$ cat config.mk
export PLATFORM = asap7
export DESIGN_NAME = lcd_8080_capture
export DESIGN_NICKNAME = d
export VERILOG_FILES = /design/src/rtl/lcd_8080_capture.sv
export SDC_FILE = /design/constraint.sdc
export NUM_CORES = 1
export LEC_CHECK = 0
export BUFFER_PORTS_ARGS = -buffer_cell BUFx2_ASAP7_75t_R
export CAP_MARGIN = 10
export CORE_ASPECT_RATIO = 0.6
export CORE_MARGIN = 2
export CORE_UTILIZATION = 45
export CORNER = BC
export DETAILED_ROUTE_END_ITERATION = 7
export HOLD_SLACK_MARGIN = 6.0
export PLACE_DENSITY = 0.73
export SETUP_SLACK_MARGIN = 40.0
export SKIP_LAST_GASP = 1
export SLEW_MARGIN = 20
export SYNTH_ARGS = -nofsm -noshare
export SYNTH_HDL_FRONTEND = slang
export SYNTH_SLANG_ARGS = --single-unit
$ cat constraint.sdc
# times in ps, capacitances in fF
create_clock -name clk -period 460 [get_ports clk]
set_input_delay 23 -clock clk [delete_from_list [all_inputs] [get_ports clk]]
set_output_delay 23 -clock clk [all_outputs]
set_load 2 [all_outputs]
$ cat src/rtl/lcd_8080_capture.sv
// lcd_8080_capture
//
// Passive monitor for an 8080-style LCD write bus carrying an ILI9341-style
// command stream. Bus signals are synchronised into the clk domain. A word is
// taken on each rising edge of the write strobe. Column/page window commands
// are decoded and the current pixel coordinate is tracked. Every memory-write
// data word is queued, with its (x, y) position, in a show-ahead FIFO that
// feeds a ready/valid pixel stream.
//
// Ports:
//   clk, reset_n            clock and asynchronous active-low reset
//   lcd_d_c_n               0 = command word, 1 = data word (asynchronous)
//   lcd_wr_n                write strobe, word taken on its rising edge
//   lcd_data[15:0]          bus data
//   pix_valid/pix_ready     pixel stream handshake (FIFO head)
//   pix_x[8:0], pix_y[8:0]  head pixel column / page
//   pix_data[15:0]          head pixel RGB565 word
//   cmd_strobe              one-cycle pulse per received command word
//   cmd_code[7:0]           last command code received
//   overflow                sticky flag, a pixel was dropped on a full FIFO
//   clr_overflow            synchronous clear of overflow (a set wins)

module lcd_8080_capture #(
    parameter int unsigned FIFO_DEPTH = 16,
    parameter int unsigned X_MAX      = 239,
    parameter int unsigned Y_MAX      = 319
) (
    input  logic        clk,
    input  logic        reset_n,
    input  logic        lcd_d_c_n,
    input  logic        lcd_wr_n,
    input  logic [15:0] lcd_data,
    output logic        pix_valid,
    input  logic        pix_ready,
    output logic [8:0]  pix_x,
    output logic [8:0]  pix_y,
    output logic [15:0] pix_data,
    output logic        cmd_strobe,
    output logic [7:0]  cmd_code,
    output logic        overflow,
    input  logic        clr_overflow
);

    localparam int unsigned AW      = (FIFO_DEPTH > 1) ? $clog2(FIFO_DEPTH) : 1;
    localparam logic [AW:0]   DEPTH_C = (AW + 1)'(FIFO_DEPTH);
    localparam logic [AW:0]   CNT_ONE = (AW + 1)'(1);
    localparam logic [AW-1:0] PTR_ONE = AW'(1);
    localparam logic [8:0]    EC_RST  = 9'(X_MAX);
    localparam logic [8:0]    EP_RST  = 9'(Y_MAX);

    typedef enum logic [2:0] {
        ST_IDLE,
        ST_CASET,
        ST_PASET,
        ST_RAMWR,
        ST_OTHER
    } state_t;

    // Bus synchroniser and strobe edge detector
    logic        wr_s1_q, wr_s2_q, wr_s3_q;
    logic        dc_s1_q, dc_s2_q;
    logic [15:0] data_s1_q, data_s2_q;

    // Decoder state, address window and current coordinate
    state_t      state_q;
    logic [1:0]  byte_cnt_q;
    logic        st_hi_q;
    logic [7:0]  st_lo_q;
    logic        end_hi_q;
    logic [8:0]  sc_q, ec_q, sp_q, ep_q;
    logic [8:0]  x_q, y_q;
    logic [8:0]  x_d, y_d;
    logic        cmd_strobe_q;
    logic [7:0]  cmd_code_q;

    // Pixel FIFO
    logic [33:0]   mem_q [FIFO_DEPTH];
    logic [AW-1:0] wr_ptr_q, rd_ptr_q;
    logic [AW:0]   count_q;
    logic          overflow_q;

    logic word_ev, cmd_ev, data_ev;
    logic push_req, push_ok, pop;
    logic [8:0] win_start, win_end;

    // The wr_n stages reset high so that leaving reset never looks like a
    // rising strobe edge. Data and d/c are used from stage 2, aligned with
    // the edge detected between stages 2 and 3.
    always_ff @(posedge clk or negedge reset_n) begin
        if (!reset_n) begin
            wr_s1_q   <= 1'b1;
            wr_s2_q   <= 1'b1;
            wr_s3_q   <= 1'b1;
            dc_s1_q   <= 1'b0;
            dc_s2_q   <= 1'b0;
            data_s1_q <= 16'h0000;
            data_s2_q <= 16'h0000;
        end else begin
            wr_s1_q   <= lcd_wr_n;
            wr_s2_q   <= wr_s1_q;
            wr_s3_q   <= wr_s2_q;
            dc_s1_q   <= lcd_d_c_n;
            dc_s2_q   <= dc_s1_q;
            data_s1_q <= lcd_data;
            data_s2_q <= data_s1_q;
        end
    end

    assign word_ev  = wr_s2_q & ~wr_s3_q;
    assign cmd_ev   = word_ev & ~dc_s2_q;
    assign data_ev  = word_ev & dc_s2_q;
    assign push_req = data_ev && (state_q == ST_RAMWR);
    assign pop      = pix_valid && pix_ready;
    // Fullness is judged on the occupancy before any pop in the same cycle.
    assign push_ok  = push_req && (count_q != DEPTH_C);

    // Only the low 9 bits of each 16-bit window bound are kept.
    assign win_start = {st_hi_q, st_lo_q};
    assign win_end   = {end_hi_q, data_s2_q[7:0]};

    // Raster advance: wrap to the window start column at or past the end
    // column, and wrap the page the same way. A start beyond the end makes
    // every step wrap.
    always_comb begin
        x_d = x_q;
        y_d = y_q;
        if (x_q >= ec_q) begin
            x_d = sc_q;
            y_d = (y_q >= ep_q) ? sp_q : (y_q + 9'd1);
        end else begin
            x_d = x_q + 9'd1;
        end
    end

    // Command decoder. Any command word aborts whatever parameter collection
    // or memory write was in progress. Window registers only change when a
    // full four-byte parameter set has arrived.
    always_ff @(posedge clk or negedge reset_n) begin
        if (!reset_n) begin
            state_q      <= ST_IDLE;
            byte_cnt_q   <= 2'd0;
            st_hi_q      <= 1'b0;
            st_lo_q      <= 8'h00;
            end_hi_q     <= 1'b0;
            sc_q         <= 9'd0;
            ec_q         <= EC_RST;
            sp_q         <= 9'd0;
            ep_q         <= EP_RST;
            x_q          <= 9'd0;
            y_q          <= 9'd0;
            cmd_strobe_q <= 1'b0;
            cmd_code_q   <= 8'h00;
        end else begin
            cmd_strobe_q <= 1'b0;
            if (cmd_ev) begin
                cmd_strobe_q <= 1'b1;
                cmd_code_q   <= data_s2_q[7:0];
                byte_cnt_q   <= 2'd0;
                case (data_s2_q[7:0])
                    8'h2A: state_q <= ST_CASET;
                    8'h2B: state_q <= ST_PASET;
                    8'h2C: begin
                        state_q <= ST_RAMWR;
                        x_q     <= sc_q;
                        y_q     <= sp_q;
                    end
                    default: state_q <= ST_OTHER;
                endcase
            end else if (data_ev) begin
                case (state_q)
                    ST_CASET, ST_PASET: begin
                        byte_cnt_q <= byte_cnt_q + 2'd1;
                        case (byte_cnt_q)
                            2'd0: st_hi_q  <= data_s2_q[0];
                            2'd1: st_lo_q  <= data_s2_q[7:0];
                            2'd2: end_hi_q <= data_s2_q[0];
                            default: begin
                                if (state_q == ST_CASET) begin
                                    sc_q <= win_start;
                                    ec_q <= win_end;
                                end else begin
                                    sp_q <= win_start;
                                    ep_q <= win_end;
                                end
                                state_q <= ST_IDLE;
                            end
                        endcase
                    end
                    ST_RAMWR: begin
                        // Coordinates advance even when the FIFO drops the word.
                        x_q <= x_d;
                        y_q <= y_d;
                    end
                    default: ;
                endcase
            end
        end
    end

    // Show-ahead pixel FIFO with a sticky overflow flag. The storage is reset
    // so that the head outputs read zero after reset.
    always_ff @(posedge clk or negedge reset_n) begin
        if (!reset_n) begin
            for (int i = 0; i < int'(FIFO_DEPTH); i++) begin
                mem_q[i] <= 34'd0;
            end
            wr_ptr_q   <= '0;
            rd_ptr_q   <= '0;
            count_q    <= '0;
            overflow_q <= 1'b0;
        end else begin
            if (push_ok) begin
                mem_q[wr_ptr_q] <= {x_q, y_q, data_s2_q};
                wr_ptr_q        <= wr_ptr_q + PTR_ONE;
            end
            if (pop) begin
                rd_ptr_q <= rd_ptr_q + PTR_ONE;
            end
            case ({push_ok, pop})
                2'b10:   count_q <= count_q + CNT_ONE;
                2'b01:   count_q <= count_q - CNT_ONE;
                default: count_q <= count_q;
            endcase
            if (push_req && !push_ok) begin
                overflow_q <= 1'b1;
            end else if (clr_overflow) begin
                overflow_q <= 1'b0;
            end
        end
    end

    assign pix_valid  = (count_q != '0);
    assign pix_x      = mem_q[rd_ptr_q][33:25];
    assign pix_y      = mem_q[rd_ptr_q][24:16];
    assign pix_data   = mem_q[rd_ptr_q][15:0];
    assign cmd_strobe = cmd_strobe_q;
    assign cmd_code   = cmd_code_q;
    assign overflow   = overflow_q;

endmodule

After elaboration in Yosys (flattened, before gate mapping) --
Index checks and enable logic that the tools add are counted.
Operators by class: add/subtract/negate cells 7, magnitude comparators 5, eq/ne operators 13, multiplexer cells 29, bitwise gates (word level) 10, reduce and logical (&&, ||, !) cells 25
Operators with widths (number):
- bitwise mux 544 bit | 1
- binary-select mux 34 bit (select 4 bit) | 1
- demux 34 bit (select 4 bit) | 1
- 2-to-1 mux 34 bit | 3
- 2-to-1 mux 9 bit | 11
- == test 8 x 6 -> 1 bit (second input constant) | 3
- adder 9 x 1 -> 9 bit (second input constant) | 2
- >= comparator 9 bit | 2
- AND reduction 4 bit | 4
- 2-to-1 mux 3 bit | 4
- nonzero test 2 bit | 6
- >= comparator 5 bit (second input constant) | 2
- inverter 4 -> 5 bit | 2
- one-hot mux 5 bit (2 select lines) | 1
- AND reduction 5 bit | 2
- one-hot mux 3 bit (3 select lines) | 1
- adder 4 x 1 -> 4 bit (second input constant) | 2
- == test 3 x 2 -> 1 bit (second input constant) | 2
- 2-to-1 mux 2 bit | 3
- AND reduction 3 bit | 2
- adder 5 x 1 -> 5 bit (second input constant) | 1
- logical AND 1 bit | 5
- less-than comparator 5 x 1 -> 1 bit (second input constant) | 1
- inequality test 5 bit (second input constant) | 1
- other kinds (15) | 26
Word-level totals: register bits after elaboration 673, output and inout port bits 45, word-level logic and storage cells 129

Longest topological paths before layout --
Gate-level depths: netlist of the first run.
depth after elaboration 8, depth in mapped cells 11, mapped depth without buffers 9

Worst setup path after synthesis of the first run --
No wires, ideal clock.
kind register to register, start reg state_q[0], end reg count_q[4], setup time 14.7 ps, arrival time 254.5 ps, required time 445.3 ps, slack 190.8 ps, stages on the path, launching flop included 11, clock period less this slack 269.2 ps, path through DFFASRHQNx1 > OR2x2 > OR5x1 > BUFx3 > AO21x1 > AND2x2 > FAx1 > OR5x1 > INVx1 > AO21x1 > XNOR2x2
On the way: word-level cells in the longest chain between the ends 5, elaborated cells between the ends (all ways) 7, classes of those cells eq/ne: 3; mux: 1; reduce/logical: 3
RTL lines:
- start: declaration | RTL line 65 | state_t state_q;
- start signal: assignment | RTL line 140 | state_q <= ST_IDLE;
- start signal: assignment | RTL line 160 | 8'h2A: state_q <= ST_CASET;
- start signal: assignment | RTL line 161 | 8'h2B: state_q <= ST_PASET;
- == test 3 x 2 -> 1 bit * | RTL line 112 | assign push_req = data_ev && (state_q == ST_RAMWR);
- logical AND 1 bit * | RTL line 112
- logical AND 1 bit * | RTL line 115 | assign push_ok = push_req && (count_q != DEPTH_C);
- == test 2 x 1 -> 1 bit or == test 2 bit (tied branches) | RTL line 219 | case ({push_ok, pop})
- one-hot mux 5 bit (2 select lines) or nonzero test 2 bit (tied branches)
- end signal: assignment | RTL line 220 | 2'b10: count_q <= count_q + CNT_ONE;
- end signal: assignment | RTL line 221 | 2'b01: count_q <= count_q - CNT_ONE;
- end signal: assignment | RTL line 222 | default: count_q <= count_q;
- end: declaration | RTL line 79 | logic [AW:0] count_q;
Every way passes the cells marked *; elsewhere a longest branch is shown, timed or not. A chain may end at the register's enable or synchronous reset.

Worst setup path after layout of the first run --
start reg rd_ptr_q[1], end out pix_y[4]
On the way: word-level cells in the longest chain between the ends 4
RTL lines:
- start: declaration | RTL line 78 | logic [AW-1:0] wr_ptr_q, rd_ptr_q;
- start signal: assignment | RTL line 217 | rd_ptr_q <= rd_ptr_q + PTR_ONE;
- inverter 4 -> 5 bit (implied by the code) | RTL line 234 | assign pix_y = mem_q[rd_ptr_q][24:16];
- binary-select mux 34 bit (select 4 bit) | RTL line 234
- 2-to-1 mux 34 bit (2 in a row)
- end: declaration | RTL line 36 | output logic [8:0] pix_y,
No other way between the ends. The select of a mux whose other input is x is not followed.

==> results of run 1 <==
==> report_power, final <==
part / internal (mW) / switching, mW / total [mW] / leakage (nW)
Combinational: 1.28 / 1.39 / 2.67 / 220
Sequential: 1.27 / 0.0561 / 1.33 / 67.9
Clock: 1.01 / 0.797 / 1.81 / 16.6
==> layer usage <==
layer,up-vias,global-route usage,part of all wire
M6,0,0,0.00078
M3,3233,0.179,0.43
M1,12400,-,-
M4,177,0.0344,0.18
M7,-,0,0
M5,4,0.00783,0.012
M2,20800,0.286,0.38
==> kinds of logic (layout without fill, tap and decap cells) <==
logic type	count (synthesis)	after routing
other cells	1	673
buf+inv	658	671
flops	673	673
xor+xnor	17	17
compound gates	1169	1169
simple gates	1032	1032
fa+ha+maj	1	1
==> cells in the mapped netlist, types with 11 or more instances <==
cell type | number | area [um2]
AND3x1_ASAP7_75t_R | 93 | 8.14
OA21x2_ASAP7_75t_R | 510 | 52.1
BUFx2_ASAP7_75t_R | 242 | 17.6
BUFx6f_ASAP7_75t_R | 22 | 3.21
AND2x4_ASAP7_75t_R | 11 | 1.60
INVx1_ASAP7_75t_R | 338 | 14.8
AND2x2_ASAP7_75t_R | 122 | 10.7
AOI21x1_ASAP7_75t_R | 162 | 18.9
OR2x2_ASAP7_75t_R | 19 | 1.66
OA211x2_ASAP7_75t_R | 246 | 28.7
NOR2x1_ASAP7_75t_R | 11 | 0.962
XNOR2x2_ASAP7_75t_R | 12 | 1.92
NAND2x1_ASAP7_75t_R | 624 | 54.6
DFFASRHQNx1_ASAP7_75t_R | 673 | 255
OAI21x1_ASAP7_75t_R | 19 | 2.22
BUFx3_ASAP7_75t_R | 46 | 4.02
AO21x1_ASAP7_75t_R | 204 | 17.8
OR3x1_ASAP7_75t_R | 108 | 9.45
==> flip-flops by register name (all words and copies together) (netlist names), 8 cells and up <==
name	count
sp_q	9
y_q	9
st_lo_q	8
data_s2_q	16
mem_q	544
sc_q	9
data_s1_q	16
x_q	9
cmd_code	8
ep_q	9
ec_q	9
==> final cells by class <==
cell class              count  area, um2  area share
clock buffers              43       15.2      0.0268
clock inverters            14       1.55     0.00273
inverters                 340       14.9      0.0264
multi-input cells        2219        220       0.388
flip-flops and latches    673        255       0.451
well taps                 241       7.03      0.0124
tie cells                 673       29.4      0.0520
repair buffers            274       23.2      0.0410
==> path summary, 6_finish.rpt <==
kind,depth (start not counted),to,slack (ps)
min in group clk,7,data_s1_q[12]$_DFF_PN0_,18
setup reg to reg,8,mem_q[378]$_DFFE_PN0P_,69
hold reg to reg,1,data_s2_q[13]$_DFF_PN0_,28
hold / removal,5,mem_q[242]$_DFFE_PN0P_,6
setup / recovery,8,pix_y[4],46
max in group asynchronous,7,mem_q[399]$_DFFE_PN0P_,268
==> through the flow <==
| step | hold WS [ps] | area (um2) | util | power [mW] |
|---|---|---|---|---|
| after floorplan | -2.79 | 545 | - | 3.42 |
| after global placement | 24.1 | 538 | 0.476 | 3.95 |
| after detailed placement | 24.2 | 538 | 0.476 | 3.95 |
| after CTS | 6.69 | 565 | 0.499 | 5.76 |
| after global routing | 8.39 | 566 | 0.501 | 5.97 |
| final | 6.28 | 566 | 0.501 | 5.81 |
==> what timing repair did <==
action | 4_1_cts | 5_1_grt
gates resized for setup | 1 | 0
hold buffers | 132 | 0
setup buffers | 0 | 1
endpoints found under the hold margin | 236 | 0
gates cloned | 0 | 0
pin swaps | 0 | 5
endpoints found under the setup margin | 5 | 7
==> critical path: stages, from the launching register on <==
cell and delay [ps]:
DFFASRHQNx1_ASAP7_75t_R 50, BUFx6f_ASAP7_75t_R 18, BUFx16f_ASAP7_75t_R 16, BUFx16f_ASAP7_75t_R 34, OA211x2_ASAP7_75t_R 58, OA21x2_ASAP7_75t_R 19, AO21x1_ASAP7_75t_R 18, AO21x1_ASAP7_75t_R 21
BUFx2_ASAP7_75t_R 19
==> run metrics, run 1 <==
run status=complete, no violations; minimum clock period after layout=414 ps; Antenna diodes=0; worst setup slack after layout=45.6 ps; crit path launch type=register; Fillers=5570; clock tree sinks=673; R2R Path Start=state_q[0]$_DFFE_PN0P_; share of flip-flops with an asynchronous set or reset after synthesis=1.00; required time at the worst-slack endpoint=437 ps; global-route wire length before repair=18700 um; basic-gate share of the synthesized area counting and, or, nand and nor cells=0.180; synthesized-area fraction occupied by ao, oa, aoi and oai cells=0.240; Syn-to-layout area delta=9.85%; gpl congestion=0.579; average size of a mapped cell=0.145 um2; dominant register cell in the synthesized netlist=DFFASRHQNx1_ASAP7_75t_R; estimated wirelength of the detail-placed design=8070 um; Clock Pin Slew Worst Setup and Hold Paths=19 ps; via count=36.6k; data arrival time of the critical path=391 ps; top achievable clock speed=2410 MHz; Max VDD drop=8.20 mV; vias in the first global route=30.6k; number of cells after detailed placement=4283; RSZ-0062 raised after global routing=no; number of clock buffers inserted by TritonCTS=31; total setup violations reported at the end of the flow=0; core area=0.00113 mm2; floorplan die width=47.7 um; filler-free cell count of the finished design=4477; Worst Tran Pin Value=237 ps; setup total negative slack=0 ps; critical path endpoint category=primary output; overall fraction of global-route tracks in use=0.102; buffers from clock root to sink, at most=3; largest net degree at the start of global routing=133; Iter 0 DRT Violations=1179; Die H=30.2 um; max-capacitance violation count=0; Detail Route M4 WL=2320 um; final number of hold-violating endpoints=0; CP startpoint=rd_ptr_q[1]$_DFFE_PN0P_; normalized max-slew margin=0.261; post-route clock period utilization=0.901; static leakage=305 nW; number of top-level pins=67; count of state elements after synthesis=673; GRT overflow=0; CTS tree=done; fraction of final layout cells sized beyond drive strength 1=0.301; # H-tree levels=1; average vias per placed instance=8.17; number of nets in the layout=4235; count of yosys warnings during synthesis=1; count of standard-cell rows=96; share of synthesized cell area in full adder, half adder and majority cells=0.000396; highest-count cells in the layout ignoring fill and taps=DFFASRHQNx1_ASAP7_75t_R, TIEHIx1_ASAP7_75t_R, NAND2x1_ASAP7_75t_R, OA21x2_ASAP7_75t_R, INVx1_ASAP7_75t_R; Unique masters post-synth=40; total of buffers placed on input and output ports=66; M2 layer wirelength in the final routing=4800 um; xor-xnor portion of the synthesized cell area=0.00535; setup skew after layout=15.4 ps; total wire length after detailed routing=12800 um; Post-Synthesis Cells=3551; combinational family with the most area after synthesis=compound AO/OA/AOI/OAI gates; clock root cell=BUFx16f_ASAP7_75t_R; average wire per standard cell=2.85 um; worst-path fanout max=62; clock insertion delay at the later pin of the skew report=81 ps; share of synthesized area occupied by flip-flops and latches=0.495; worst setup timing slack at the placement stage=83.7 ps; Mapped Area=515 um2; Tightest Hold Check Type=in -> async; routed length on M3=5480 um; max-slew violation total from the final report=0; antenna violation net count after detailed routing=0; initial standard-cell utilization of the core=0.456; DR pass1 iterations=4; Power per Cell Area=10300 mW/mm2; type of the setup path with the least slack=reg -> out; total die area=0.00144 mm2; residual DRC count=0
Power figures use the tool's default switching activity.
==> run 2: changes to the inputs <==
==> constraint.sdc (replaced) <==
# times in ps, capacitances in fF
create_clock -name clk -period 400 [get_ports clk]
set_input_delay 20 -clock clk [delete_from_list [all_inputs] [get_ports clk]]
set_output_delay 20 -clock clk [all_outputs]
set_load 2 [all_outputs]
==> run 2 against run 1 <==
Net effect:
- sequential share of layout area is 0.27 points lower
- largest cell class unchanged
- largest power group unchanged
- flip-flop and latch count stayed put
- critical endpoint is now pix_y[0]
- clock power is 22% higher
- critical path type unchanged
- count of clock-buffer cells in the layout is 7 higher
- core utilization is 0.30 points higher
- hold slack better by 2.6 ps
- combinational power is 14% higher
- non-clock buffer count is 16 higher
- cell count is 0.45% higher
- sequential power is 14% higher
==> run metrics, run 2 (synthesis gave the netlist of run 1 again) <==
run status=complete, no violations; antenna violation net count after detailed routing=0; Max VDD drop=7.53 mV; setup skew after layout=8.96 ps; max-capacitance violation count=0; initial standard-cell utilization of the core=0.456; number of clock buffers inserted by TritonCTS=34; R2R Path Start=state_q[0]$_DFFE_PN0P_; critical path endpoint category=primary output; max-slew violation total from the final report=0; GR Util M3=0.176; CTS tree=done; clock tree sinks=673; Antenna diodes=0; highest-count cells in the layout ignoring fill and taps=DFFASRHQNx1_ASAP7_75t_R, TIEHIx1_ASAP7_75t_R, NAND2x1_ASAP7_75t_R, OA21x2_ASAP7_75t_R, INVx1_ASAP7_75t_R; Power per Cell Area=11900 mW/mm2; crit path launch type=register; average vias per placed instance=8.19; core area=0.00113 mm2; setup total negative slack=0 ps; residual DRC count=0; count of standard-cell rows=96; RSZ-0062 raised after global routing=yes; worst-path fanout max=71; largest net degree at the start of global routing=120; biggest regs=mem_q: 544 flops, data_s1_q: 16 flops, data_s2_q: 16 flops; vias in the first global route=30.5k; Internal Dissipation=4.17 mW; required time at the worst-slack endpoint=380 ps; Fillers=5507; total die area=0.00144 mm2; Critical-path top delay cell=OA211x2_ASAP7_75t_R; fraction of final layout cells sized beyond drive strength 1=0.305; GRT overflow=0; share of power burned in registers=0.224; Worst Tran Pin Value=202 ps; endpoint of the most critical setup path=pix_y[0]; via count=36.8k; fraction of M4 tracks used by global routing=0.0432; average wire per standard cell=2.86 um; DR pass1 iterations=7; max FFs per register=544; Final Util=0.504; total wire length after detailed routing=12900 um; number of nets in the layout=4254; Reg2Reg Depth=8; total net switching power=2.60 mW; combinational power share=0.450; M2 GRT Util=0.286; overall fraction of global-route tracks in use=0.104; post-route clock period utilization=0.917; clock share of power=0.326; floorplan die width=47.7 um; static leakage=309 nW; Clock Pin Slew Worst Setup and Hold Paths=16 ps; minimum clock period after layout=367 ps; Iter 0 DRT Violations=1143; buffers from clock root to sink, at most=3; largest incremental delay on the critical path=60 ps; data arrival time of the critical path=347 ps; Biggest register=mem_q; number of top-level pins=67; normalized max-slew margin=0.368; Tightest Hold Check Type=in -> async; Syn-to-layout area delta=10.5%; capturing point of the worst reg2reg path=mem_q[210]$_DFFE_PN0P_; global-route wire length before repair=18800 um; gpl congestion=0.568; Die H=30.2 um; type of the setup path with the least slack=reg -> out; critical path cell sequence=BUFx3 -> BUFx6f -> OA211x2 -> OR3x1 -> AND3x1 -> AO21x1 -> BUFx2; # H-tree levels=2; Net Sw Frac=0.384; busiest grt layer=M2; CP startpoint=rd_ptr_q[1]$_DFFE_PN0P_; total of buffers placed on input and output ports=66; final number of hold-violating endpoints=0; total setup violations reported at the end of the flow=0; reg-to-reg setup timing slack=44 ps; estimated wirelength of the detail-placed design=8340 um; clock root cell=BUFx16f_ASAP7_75t_R; clock insertion delay at the later pin of the skew report=69 ps; top achievable clock speed=2730 MHz
==> run 2: cell types whose count changed in the layout (fill, tap and decap cells not counted), moves of 2 or more <==
cell	before	now
BUFx6f_ASAP7_75t_R	19	27
INVx5_ASAP7_75t_R	5	2
BUFx8_ASAP7_75t_R	4	7
BUFx3_ASAP7_75t_R	53	70
INVx2_ASAP7_75t_R	5	3
BUFx4f_ASAP7_75t_R	0	3
BUFx2_ASAP7_75t_R	201	191
BUFx24_ASAP7_75t_R	28	30
==> run 2: cell type report <==
| cell class | instances | area (um2) | area share |
|---|---|---|---|
| Clock inverter | 11 | 1.25 | 0.00220 |
| Tap cell | 241 | 7.03 | 0.0123 |
| Clock buffer | 50 | 17.1 | 0.0300 |
| Timing Repair Buffer | 290 | 24.9 | 0.0438 |
| Inverter | 340 | 14.9 | 0.0262 |
| Sequential cell | 673 | 255 | 0.448 |
| Multi-Input combinational cell | 2219 | 220 | 0.386 |
| Tie cell | 673 | 29.4 | 0.0517 |
==> run 2: what timing repair did <==
action | 4_1_cts | 5_1_grt
hold buffers | 120 | 1
pin swaps | 0 | 8
setup endpoints to repair | 25 | 20
hold endpoints to repair | 256 | 28
setup buffers | 1 | 0
resized for setup | 8 | 9
==> run 2: metal layers <==
layer	routed length, um	vias to the layer above
M3	5460	3327
M7	0	-
M2	4780	20900
M5	180	6
M1	-	12400
M6	13	0
M4	2450	182
==> run 2: critical path, delay by kind of cell, from the launching register on <==
kind / cells / cell delay [ps]
buf+inv: 3 / 70
compound gates: 2 / 79
simple gates: 2 / 37
flops: 1 / 51
==> run 2: how the worst min path moves through the flow <==
stage / startpoint / endpoint / slack, ps / cells after the start
after global placement: lcd_data[11] / data_s1_q[11]$_DFF_PN0_ / 21 / 1
after detailed placement: lcd_data[11] / data_s1_q[11]$_DFF_PN0_ / 21 / 1
final: reset_n / mem_q[92]$_DFFE_PN0P_ / 9 / 5
after global routing: reset_n / mem_q[92]$_DFFE_PN0P_ / 8 / 5
after floorplan: reset_n / ec_q[0]$_DFFE_PN1P_ / -6 / 0
after CTS: lcd_data[4] / data_s1_q[4]$_DFF_PN0_ / 6 / 7
==> run 2: per-stage QoR <==
step | hold slack (ps) | total power [mW] | setup WS [ps] | instances | area [um2]
4_1_cts | 6.01 | 6.73 | 40.5 | 4495 | 569
3_3_place_gp | 21.1 | 4.51 | 62.3 | 4313 | 541
2_1_floorplan | -5.79 | 3.93 | 131 | 4223 | 545
6_report | 8.90 | 6.77 | 33.2 | 4497 | 569
5_1_grt | 7.84 | 6.95 | 38.9 | 4497 | 569
3_5_place_dp | 21.1 | 4.52 | 60.8 | 4313 | 541
==> run 2: power by group through the flow <==
stage	Sequential [mW]	Clock, mW	Combinational (mW)
after floorplan	1.53	0	2.40
after detailed placement	1.56	0	2.96
after CTS	1.52	2.20	3.01
final	1.52	2.20	3.05
after global placement	1.56	0	2.95
after global routing	1.52	2.27	3.16
==> run 3: changes to the inputs <==
==> constraint.sdc (replaced) <==
# times in ps, capacitances in fF
create_clock -name clk -period 390 [get_ports clk]
set_input_delay 19.5 -clock clk [delete_from_list [all_inputs] [get_ports clk]]
set_output_delay 19.5 -clock clk [all_outputs]
set_load 2 [all_outputs]
==> run 3 against run 2 <==
Net effect:
- count of clock-buffer cells in the layout is 2 lower
- critical endpoint unchanged
- clock power rose by 4%
- sequential power about the same
- total power is 7.0% higher
- clock skew is 1.8 ps higher
- combinational power grew 12%
- cell area up 1.2%
- global-route usage increased by 0.44 points
- flip-flop and latch count stayed put
==> run metrics, run 3 (synthesis gave the netlist of run 1 again) <==
run status=complete, no violations; crit path launch type=register; total wire length after detailed routing=13700 um; clock tree sinks=673; via count=37.7k; data arrival time of the critical path=346 ps; Biggest register=mem_q; total of buffers placed on input and output ports=66; Syn-to-layout area delta=11.9%; setup skew after layout=10.8 ps; initial standard-cell utilization of the core=0.456; Overall Power=7.24 mW; largest net degree at the start of global routing=109; Tightest Hold Check Type=in -> async; RSZ-0062 raised after global routing=yes; DR pass1 iterations=4; post-route cell area=577 um2; overall fraction of global-route tracks in use=0.108; Max VDD drop=7.77 mV; # H-tree levels=2; Antenna diodes=0; max-slew violation total from the final report=0; Worst Tran Pin Value=205 ps; Iter 0 DRT Violations=1377; number of clock buffers inserted by TritonCTS=34; core area=0.00113 mm2; Clock Pin Slew Worst Setup and Hold Paths=16 ps; clock root cell=BUFx16f_ASAP7_75t_R; antenna violation net count after detailed routing=0; estimated wirelength of the detail-placed design=8630 um; count of standard-cell rows=96; filler-free cell count of the finished design=4541; Die H=30.2 um; minimum clock period after layout=366 ps; Hold Worst Slack=9.68 ps; clock insertion delay at the later pin of the skew report=71 ps; average vias per placed instance=8.30; setup total negative slack=0 ps; average wire per standard cell=3.01 um; GRT overflow=0; vias in the first global route=30.7k; highest-count cells in the layout ignoring fill and taps=DFFASRHQNx1_ASAP7_75t_R, TIEHIx1_ASAP7_75t_R, NAND2x1_ASAP7_75t_R, OA21x2_ASAP7_75t_R, INVx1_ASAP7_75t_R; floorplan die width=47.7 um; static leakage=316 nW; number of cells after detailed placement=4329; critical path endpoint category=primary output; number of top-level pins=67; buffers from clock root to sink, at most=3; CTS tree=done; post-route clock period utilization=0.937; worst-path fanout max=51; gpl congestion=0.584; total die area=0.00144 mm2; total setup violations reported at the end of the flow=0; type of the setup path with the least slack=reg -> out; normalized max-slew margin=0.359; fraction of final layout cells sized beyond drive strength 1=0.314; global-route wire length before repair=19500 um; final number of hold-violating endpoints=0; standard cell area after detailed placement=543 um2; biggest regs=mem_q: 544 flops, data_s1_q: 16 flops, data_s2_q: 16 flops; required time at the worst-slack endpoint=371 ps; Power per Cell Area=12600 mW/mm2; number of nets in the layout=4301; top achievable clock speed=2740 MHz; residual DRC count=0; max FFs per register=544; max-capacitance violation count=0
## run 3: changes by cell type in the layout (fill, tap and decap cells not counted), sizes merged
cell     change
CKINVDC      +1
BUF         +44
NAND2        +1
INV          -2
## run 3: final cells by class
type / instances / area [um2]
clock inverter: 10 / 1.36
tap: 241 / 7.03
fill: 5524 / 554
tie: 673 / 29.4
clock buffer: 48 / 17.1
timing repair buffer: 336 / 31.5
inverter: 340 / 15.0
sequential: 673 / 255
multi-input combinational: 2220 / 220
## run 3: per-stage QoR
stage                util  worst slack [ps]
detailed placement  0.480              36.8
floorplan               -               121
finish              0.510              24.5
global placement    0.480              40.4
global route        0.510              19.3
CTS                 0.505              40.0
## run 3: critical path: stages, from the launching register on
cell and delay [ps]:
DFFASRHQNx1_ASAP7_75t_R 46, BUFx3_ASAP7_75t_R 20, BUFx6f_ASAP7_75t_R 16, BUFx16f_ASAP7_75t_R 22, OA211x2_ASAP7_75t_R 53, OA21x2_ASAP7_75t_R 19, AO21x1_ASAP7_75t_R 17, AO21x1_ASAP7_75t_R 21
BUFx2_ASAP7_75t_R 20
## run 3: what timing repair did
item | in CTS | in global routing
hold endpoints to repair | 130 | 0
pin swaps | 3 | 32
endpoints found under the setup margin | 64 | 86
gates cloned | 2 | 8
hold buffers | 120 | 0
setup buffers | 5 | 18
## run 3: routing by layer
metal | vias to the layer above | GRT usage | wire length [um]
M7 | - | 0 | 0
M1 | 12500 | - | -
M3 | 3606 | 0.185 | 5770
M2 | 21400 | 0.301 | 5020
M6 | 0 | 0 | 18
M4 | 193 | 0.0415 | 2710
M5 | 9 | 0.00944 | 169
## run 3: power breakdown
| group | internal (mW) | total, mW | switching [mW] |
|---|---|---|---|
| combinational | 1.64 | 3.41 | 1.77 |
| sequential | 1.51 | 1.55 | 0.0458 |
| clock | 1.32 | 2.28 | 0.953 |
| total | 4.47 | 7.24 | 2.77 |
## run 3: path summary, 6_finish.rpt
check / start / endpoint / slack (ps) / cells past startpoint
max in group asynchronous: reset_n / mem_q[240]$_DFFE_PN0P_ / 280 / 6
max: rd_ptr_q[0]$_DFFE_PN0P_ / pix_y[0] / 24 / 8
min reg2reg: data_s1_q[3]$_DFF_PN0_ / data_s2_q[3]$_DFF_PN0_ / 31 / 1
min: reset_n / mem_q[531]$_DFFE_PN0P_ / 10 / 5
max reg2reg: state_q[0]$_DFFE_PN0P_ / mem_q[402]$_DFFE_PN0P_ / 42 / 8
min in group clk: pix_ready / rd_ptr_q[0]$_DFFE_PN0P_ / 16 / 5
